<file path="src/rtl/tt_um_b14_seq_divider.sv">
// Sequential restoring divider: 8-bit dividend / 4-bit divisor, one quotient bit per clock.
// Handshake: a rising edge of start (uio_in[4]) while not busy launches an operation; busy stays
// high for eight enabled cycles, then done rises with the result held until the next launch.
module tt_um_b14_seq_divider (
  input  logic       clk,
  input  logic       rst_n,
  input  logic       ena,
  input  logic [7:0] ui_in,
  input  logic [7:0] uio_in,
  output logic [7:0] uo_out,
  output logic [7:0] uio_out,
  output logic [7:0] uio_oe
);

  localparam logic [1:0] S_IDLE = 2'd0;
  localparam logic [1:0] S_RUN  = 2'd1;
  localparam logic [1:0] S_DONE = 2'd2;

  logic [1:0] r_state;
  logic       r_start_q;
  logic [7:0] r_w;
  logic [4:0] r_p;
  logic [2:0] r_cnt;
  logic [3:0] r_d;
  logic       r_dz_pend;
  logic [7:0] r_q;
  logic [3:0] r_r;
  logic       r_dz;

  logic       w_launch;
  logic [4:0] w_t;
  logic       w_ge;
  logic [4:0] w_p_next;
  logic [7:0] w_w_next;
  logic       w_unused;

  assign w_launch = uio_in[4] & ~r_start_q & ((r_state == S_IDLE) | (r_state == S_DONE));

  // One restoring step: shift the next dividend bit into the partial remainder and trial-subtract.
  assign w_t      = {r_p[3:0], r_w[7]};
  assign w_ge     = (w_t >= {1'b0, r_d});
  assign w_p_next = w_ge ? (w_t - {1'b0, r_d}) : w_t;
  assign w_w_next = {r_w[6:0], w_ge};

  always_ff @(posedge clk or negedge rst_n) begin
    if (!rst_n) begin
      r_state   <= S_IDLE;
      r_start_q <= 1'b0;
      r_w       <= 8'h00;
      r_p       <= 5'h00;
      r_cnt     <= 3'd0;
      r_d       <= 4'h0;
      r_dz_pend <= 1'b0;
      r_q       <= 8'h00;
      r_r       <= 4'h0;
      r_dz      <= 1'b0;
    end else if (ena) begin
      r_start_q <= uio_in[4];
      case (r_state)
        S_RUN: begin
          r_w   <= w_w_next;
          r_p   <= w_p_next;
          r_cnt <= r_cnt + 3'd1;
          if (r_cnt == 3'd7) begin
            r_state <= S_DONE;
            r_q     <= r_dz_pend ? 8'hFF : w_w_next;
            r_r     <= r_dz_pend ? 4'hF  : w_p_next[3:0];
            r_dz    <= r_dz_pend;
          end
        end
        default: begin
          if (w_launch) begin
            r_state   <= S_RUN;
            r_w       <= ui_in;
            r_d       <= uio_in[3:0];
            r_p       <= 5'h00;
            r_cnt     <= 3'd0;
            r_dz_pend <= (uio_in[3:0] == 4'h0);
          end else if (r_state != S_DONE) begin
            r_state <= S_IDLE;
          end
        end
      endcase
    end
  end

  // sel only steers the output mux; the quotient path never sees it.
  assign uo_out  = uio_in[5] ? {r_dz, 3'b000, r_r} : r_q;
  assign uio_out = {(r_state == S_DONE), (r_state == S_RUN), 6'b00_0000};
  assign uio_oe  = 8'b1100_0000;

  // The remainder never needs bit 4 once stored, and the top bidir inputs carry nothing.
  assign w_unused = &{1'b0, uio_in[7:6], r_p[4]};

endmodule

</file>
<file path="config.mk">
export PLATFORM = ihp-sg13g2
export DESIGN_NAME = tt_um_b14_seq_divider
export DESIGN_NICKNAME = d
export VERILOG_FILES = /design/src/rtl/tt_um_b14_seq_divider.sv
export SDC_FILE = /design/constraint.sdc
export NUM_CORES = 1
export LEC_CHECK = 0
export ABC_AREA = 1
export ABC_CLOCK_PERIOD_IN_PS = 2900
export CORE_ASPECT_RATIO = 0.75
export CORE_MARGIN = 20
export CORE_UTILIZATION = 50
export DETAILED_ROUTE_END_ITERATION = 6
export DONT_BUFFER_PORTS = 1
export GPL_ROUTABILITY_DRIVEN = 1
export PLACE_DENSITY = 0.79
export SLEW_MARGIN = 15
export SYNTH_ARGS = -nofsm -noshare
export SYNTH_HDL_FRONTEND = slang
export SYNTH_SLANG_ARGS = --single-unit
</file>
<file path="constraint.sdc">
create_clock -name clk -period 2.9 [get_ports clk]
set_clock_uncertainty 0.15 [all_clocks]
set_input_delay 0.145 -clock clk [delete_from_list [all_inputs] [get_ports clk]]
set_output_delay 0.145 -clock clk [all_outputs]
set_load 0.01 [all_outputs]
</file>
==> key figures, run 1 <==
Status
  – Status: completed

Synth
  – Most numerous cell in the Yosys netlist: nand2_1
  – Ys flop type: dfrbpq_1
  – Avg Inst Size Synth: 14.8 um^2
  – Post-Syn Area: 3320 um^2
  – YS warnings: 1
  – Count of different cell masters after synthesis: 24
  – Flops & latches, synth: 36
  – Cells taking the most area after synthesis: dfrbpq_1 (53%), nand2_1 (9.2%), o21ai_1 (8.5%)
  – Post-synth top cells: nand2_1 (42), dfrbpq_1 (36), inv_1 (34), o21ai_1 (31), buf_1 (16)
  – Post-synth top area cell: dfrbpq_1
  – Gate Count Post-Synth: 224
  – Top-area cell type share of the netlist area: 53.1%
  – Register area share after synthesis: 53.1%

Routing
  – Remaining DRCs: 0
  – Via count: 1,395
  – DR WL/cell: 22.5 um
  – Final WL: 5810 um
  – Via density: 5.41
  – First-pass iteration count of the detailed router: 4
  – Iter 0 DRT Violations: 39
  – Routed Antenna Nets: 0

Floorplanning
  – Chip width: 134 um
  – Core area: 6010 um^2
  – Tapcell count: 0
  – Die H: 111 um
  – Row Count: 17
  – Die area: 14,800 um^2
  – Initial Util: 55.2%
  – IO Count: 43

Final layout
  – Share of cells above drive strength 1: 7.75%
  – Multi-input gate area: 1150 um^2
  – Post-layout util: 62.0%
  – Fin area: 3730 um^2
  – Register area: 1760 um^2
  – Filler cells: 325
  – Inserted Diodes: 0
  – Final #Nets: 275
  – Area growth, synth to finish: 12.3%

Global route
  – Total GRT Usage: 5.59%
  – Largest net degree at the start of global routing: 37
  – Initial antenna violation count: 0
  – Vias in the first global route: 1,483
  – First-pass GRT wire length: 9100 um
  – Congestion Overflow GR: 0

Place
  – Hpwl dp: 4190 um
  – Gpl congestion: 0.519
  – Placed instance area: 3270 um^2
  – PortBufs: 0

CTS
  – Worst-skew pair later-pin latency: 220 ps
  – CTS H-tree depth: 3
  – Post-CTS Setup Inserts: 0
  – CTS tree: done
  – Clk slew on worst S/H paths: 40 ps
  – Root Driver: buf_4
  – CTS buffer count: 9
  – Max clock buf depth: 2
  – Clock sink count: 36

Timing
  – Part of the cycle the worst path needs: 48.9%
  – Pins over their fanout limit: 0
  – Rel. slew slack: 90.4%
  – Fmax: 705 MHz
  – RSZ-0062 raised after global routing: no
  – Final setup fails: 0
  – Final Hold Vio Count: 0
  – Pins over their slew limit: 0
  – Fin Setup TNS: 0 ps
  – Worst slew pin tran: 240 ps
  – Min cycle time layout: 1420 ps

Setup path
  – Critical Path Fanout Max: 8
  – FF-to-FF Start: r_state[0]
  – Critical path launch point: ena
  – WP data arrival: 1350 ps
  – Worst Path Required: 2840 ps
  – CP Class: in2reg
  – CP endpoint kind: register
  – Startpoint types: input pin

Power
  – Power Density: 504 nW/um^2
  – Maximum vdd drop: 8160 uV
  – Leak pwr: 162 nW
  – Total power draw: 0.00188 W

Min path
  – Worst hold path type: reg2reg
  – Hold path start: r_w[3]

Run
  – Max cap viols: 0
-- kinds of logic after synthesis --
| logic type | share of synthesized area, % |
|---|---|
| AO/OA/AOI/OAI | 14.9 |
| XOR/XNOR | 1.75 |
| buffers and inverters | 11.9 |
| flip-flops | 53.1 |
| multiplexers | 0.547 |
| other | 0.437 |
| AND/OR/NAND/NOR | 17.4 |
-- sequential cells by signal, summed over array words and instances, names as in the netlist --
signal	flops
r_d	4
r_w	8
r_r	4
r_p	4
r_cnt	3
r_dz_pend	1
r_q	8
r_state	2
r_start_q	1
r_dz	1
-- layout make-up --
type	instances	area share, %
Clock buffer	9	3.50
Sequential cell	36	47.3
Timing Repair Buffer	29	9.54
Tie cell	14	2.73
Clock inverter	4	0.584
Inverter	37	5.55
Multi-Input combinational cell	129	30.8
-- cells in the final DEF (no fill, tap or decap), drive strengths merged --
cell and count:
a22oi 11, xnor2 4, nor4 1, tiehi 2
dfrbpq 36, nor2 19, dlygate4sd3 16, inv 41
nand3 4, tielo 12, a21oi 9, a21o 1
o21ai 31, nor2b 1, buf 22, nand2 44
mux2 1, nor3 1, nand2b 2
-- path summary, 6_finish.rpt --
check | end | slack [ps] | depth (start not counted)
max in group asynchronous | r_w[0] | 1650 | 4
min reg2reg | r_w[3] | 140 | 2
min in group asynchronous | r_w[3] | 380 | 2
min | r_w[3] | 140 | 2
max | r_w[5] | 1480 | 8
max reg2reg | r_q[3] | 1500 | 8
-- per-layer routing --
layer | part of all wire (%) | track usage [%] | wire (um) | vias up
Metal1 | - | - | - | 776
Metal2 | 51 | 13.0 | 2960 | 610
Metal3 | 48 | 9.75 | 2770 | 9
Metal4 | 1.3 | 0 | 76 | 0
Metal5 | 0 | 0 | 0 | -
-- critical path: stages --
cell           delay [ps]
dlygate4sd3_1         390
inv_2                  70
nor2_2                 70
nor2_2                160
buf_1                 190
buf_1                 180
nand2_1                90
o21ai_1                50
-- where the power goes --
| part | switching, W | internal (W) | total, W |
|---|---|---|---|
| combinational | 0.000382 | 0.000216 | 0.000599 |
| sequential | 0.0000720 | 0.000979 | 0.00105 |
| clock | 0.000112 | 0.000118 | 0.000230 |
-- metrics by stage --
step           setup slack, ps  hold WS (ps)  std cells
2_1_floorplan             1780          71.2        236
3_3_place_gp              1520          73.8        223
3_5_place_dp              1540          75.1        223
4_1_cts                   1430           143        252
5_1_grt                   1360           157        258
6_report                  1480           139        258
-- timing repair --
item | 4_1_cts | 5_1_grt
gates resized for setup | 0 | 0
hold buffers | 16 | 0
endpoints found under the hold margin | 52 | 0
Note: power is estimated with default switching activity, not from simulation.
==> inputs of run 2 (changes only) <==
--- a/config.mk
+++ b/config.mk
@@ -6,14 +6,14 @@
 export NUM_CORES = 1
 export LEC_CHECK = 0
 export ABC_AREA = 1
-export ABC_CLOCK_PERIOD_IN_PS = 2900
+export ABC_CLOCK_PERIOD_IN_PS = 1300
 export CORE_ASPECT_RATIO = 0.75
 export CORE_MARGIN = 20
 export CORE_UTILIZATION = 50
 export DETAILED_ROUTE_END_ITERATION = 6
 export DONT_BUFFER_PORTS = 1
 export GPL_ROUTABILITY_DRIVEN = 1
-export PLACE_DENSITY = 0.79
+export PLACE_DENSITY = 0.81
 export SLEW_MARGIN = 15
 export SYNTH_ARGS = -nofsm -noshare
 export SYNTH_HDL_FRONTEND = slang
==> constraint.sdc (replaced) <==
create_clock -name clk -period 1.3 [get_ports clk]
set_clock_uncertainty 0.15 [all_clocks]
set_input_delay 0.065 -clock clk [delete_from_list [all_inputs] [get_ports clk]]
set_output_delay 0.065 -clock clk [all_outputs]
set_load 0.01 [all_outputs]
==> run 2 against run 1 <==
Against the previous run: the run now ends with fanout limit unresolved; non-clock buffer count grew 7; setup slack lost 1400 ps; register-to-register slack lost 1400 ps; cell area grew 4.0%; core utilization grew 2.5 points; die area is the same; largest power group unchanged; cell count grew 2.7%; critical path depth grew 1; combinational power grew 150%; clock power grew 120%; global-route usage grew 0.16 points.
==> key figures, run 2 (synthesized netlist as in run 1, its figures left out) <==
Min path
  – Hold Path Depth: 1 (was 2)
  – Worst hold path type: in2out (was reg2reg)

Global route
  – Initial antenna violation count: 0 (unchanged)
  – Vias in the first global route: 1,481 (was 1,483)
  – Total GRT Usage: 5.75% (was 5.59%)
  – Congestion Overflow GR: 0 (unchanged)
  – Largest net degree at the start of global routing: 37 (unchanged)
  – First-pass GRT wire length: 9350 um (was 9100 um)

CTS
  – CTS buffer count: 9 (unchanged)
  – Worst-skew pair later-pin latency: 220 ps (about the same)
  – Clk slew on worst S/H paths: 40 ps (about the same)
  – CTS H-tree depth: 3 (unchanged)
  – Root Driver: buf_4 (unchanged)
  – Clock sink count: 36 (unchanged)
  – Max clock buf depth: 2 (unchanged)
  – CTS tree: done (unchanged)

Power
  – Maximum vdd drop: 8720 uV (was 8160 uV)
  – Sw Share: 30.2% (was 30.1%)
  – Seq pwr share: 54.4% (was 55.9%)
  – Psw: 0.00131 W (was 0.000566 W)
  – Comb pwr share: 33.9% (was 31.9%)
  – Clock share of power: 11.8% (was 12.2%)
  – Leak pwr: 158 nW (was 162 nW)
  – Power Density: 1120 nW/um^2 (was 504 nW/um^2)
  – Int Power: 0.00302 W (was 0.00131 W)

Setup path
  – CP Depth: 9 (was 8)
  – R2R cell count: 8 (unchanged)
  – Critical register-to-register path endpoint: r_cnt[1] (was r_q[3])
  – Startpoint types: input pin (unchanged)
  – CP bufs+invs: 5 (was 4)
  – Critical path launch point: ena (unchanged)
  – WP data arrival: 1190 ps (was 1350 ps)
  – Critical Path Fanout Max: 8 (unchanged)
  – Most common cell on crit path: buf_1
  – Critical path destination: r_w[6] (was r_w[5])
  – CP Class: in2reg (unchanged)
  – CP top delay family: buffers and inverters (unchanged)
  – Worst path slowest cell: dlygate4sd3_1 (unchanged)
  – R2R Setup Slk: 80 ps (was 1500 ps)
  – Worst path cell trace: dlygate4sd3_1 -> inv_2 -> nor4_2 -> buf_1 -> buf_1 -> nor2_2 -> buf_1 -> nand2_1 -> o21ai_1 (was dlygate4sd3_1 -> inv_2 -> nor2_2 -> nor2_2 -> buf_1 -> buf_1 -> nand2_1 -> o21ai_1)
  – CP endpoint kind: register (unchanged)
  – Worst Path Required: 1240 ps (was 2840 ps)
  – Max incr delay on CP: 390 ps (about the same)
  – FF-to-FF Start: r_start_q (was r_state[0])

Routing
  – Via density: 5.38 (was 5.41)
  – Remaining DRCs: 0 (unchanged)
  – Routed Antenna Nets: 0 (unchanged)
  – Via count: 1,425 (was 1,395)
  – First-pass iteration count of the detailed router: 4 (unchanged)
  – Final WL: 5940 um (was 5810 um)
  – Iter 0 DRT Violations: 47 (was 39)
  – DR WL/cell: 22.4 um (was 22.5 um)

Status
  – Failing checks: fanout limit
  – Status: finished, violations left (was completed)

Floorplanning
  – Row Count: 17 (unchanged)
  – Chip width: 134 um (unchanged)
  – Initial Util: 55.2% (unchanged)
  – IO Count: 43 (unchanged)
  – Core area: 6010 um^2 (unchanged)
  – Die area: 14,800 um^2 (unchanged)
  – Die H: 111 um (unchanged)
  – Tapcell count: 0 (unchanged)

Final layout
  – Register area: 1770 um^2 (was 1760 um^2)
  – Post-layout util: 64.5% (was 62.0%)
  – Share of cells above drive strength 1: 12.1% (was 7.75%)
  – Filler cells: 300 (was 325)
  – Leading cell types in the layout, fill and taps excluded: nand2_1 (42), inv_1 (36), dfrbpq_1 (35) (was nand2_1 (42), inv_1 (38), dfrbpq_1 (36))
  – Inserted Diodes: 0 (unchanged)
  – Top flop regs: r_q: 8 flops, r_w: 8 flops (unchanged)
  – Multi-input gate area: 1160 um^2 (was 1150 um^2)
  – Commonest non-fill, non-tap cell in the layout: nand2_1 (unchanged)
  – Area growth, synth to finish: 16.8% (was 12.3%)
  – Final #Nets: 282 (was 275)

Place
  – Gpl congestion: 0.521 (was 0.519)
  – PortBufs: 0 (unchanged)
  – Hpwl dp: 4390 um (was 4190 um)

Run
  – Max cap viols: 0 (unchanged)

Timing
  – Fmax: 798 MHz
  – Pins over their slew limit: 0 (unchanged)
  – Pins over their fanout limit: 1 (was 0)
  – Part of the cycle the worst path needs: 96.4%
  – Final Hold Vio Count: 0 (unchanged)
  – Min cycle time layout: 1250 ps
  – Rel. slew slack: 92.5% (was 90.4%)
  – WHS: 23.2 ps (was 139 ps)
  – Final setup fails: 0 (unchanged)
  – Worst slew pin tran: 189 ps (was 240 ps)
==> run 2: cell types whose count changed in the layout (fill, tap and decap cells not counted) <==
| cell | previous run | this run |
|---|---|---|
| nor2_1 | 14 | 11 |
| nor2_2 | 5 | 8 |
| buf_2 | 0 | 2 |
| buf_4 | 9 | 11 |
| inv_1 | 38 | 36 |
| inv_2 | 3 | 5 |
| buf_16 | 0 | 1 |
| buf_8 | 0 | 1 |
| dfrbpq_1 | 36 | 35 |
| dfrbpq_2 | 0 | 1 |
| dlygate4sd3_1 | 16 | 17 |
==> run 2: what timing repair did <==
| action | in CTS | in global routing |
|---|---|---|
| endpoints found under the setup margin | 0 | 19 |
| hold buffers | 16 | 2 |
| hold endpoints to repair | 53 | 36 |
| resized for setup | 0 | 9 |
| setup buffers | 0 | 6 |
==> run 2: worst reg2reg max path, stage delays in order (launching register included) <==
cell	delay [ps]
dfrbpq_1	200
nor4_2	200
buf_1	120
buf_1	80
nor2_2	80
buf_8	100
nor2_2	60
nor2_1	40
a21oi_1	60
==> run 2: stage by stage <==
stage / setup TNS, ps / std cells / worst slack [ps] / instance area, um^2 / power, W
after floorplan: 0 / 236 / 178 / 3410 / 0.00337
after global placement: 0 / 228 / 88.0 / 3320 / 0.00360
after detailed placement: 0 / 228 / 42.9 / 3320 / 0.00367
after CTS: 0 / 257 / 29.2 / 3730 / 0.00422
after global routing: -8.21 / 265 / -4.59 / 3880 / 0.00463
final: 0 / 265 / 46.9 / 3880 / 0.00433
==> run 2: area by class of cell <==
cell class / count / area share (%)
Sequential cell: 36 / 45.5
Multi-Input combinational cell: 129 / 29.9
Timing Repair Buffer: 36 / 12.6
Inverter: 37 / 5.43
Clock buffer: 9 / 3.37
Tie cell: 14 / 2.62
Clock inverter: 4 / 0.562
==> run 2: layer usage <==
metal | wire length, um | global-route usage, % | vias up
Metal1 | - | - | 791
Metal2 | 3150 | 13.8 | 616
Metal3 | 2720 | 9.67 | 18
Metal4 | 65 | 0 | 0
Metal5 | 0 | 0 | -
==> run 2: how the worst min path moves through the flow <==
stage,startpoint,slack (ps),endpoint
final,uio_in[5],20,uo_out[4]
after global routing,uio_in[5],30,uo_out[4]
after CTS,rst_n,-210,r_w[6]
after detailed placement,ena,-4,r_start_q
after global placement,ena,-6,r_start_q
after floorplan,ena,-9,r_start_q
==> run 2: power by group through the flow <==
stage / Sequential, W / Combinational (W) / Clock [W]
detailed placement: 0.00236 / 0.00132 / 0
global route: 0.00239 / 0.00167 / 0.000569
global placement: 0.00235 / 0.00125 / 0
finish: 0.00235 / 0.00147 / 0.000509
CTS: 0.00234 / 0.00135 / 0.000519
floorplan: 0.00232 / 0.00105 / 0
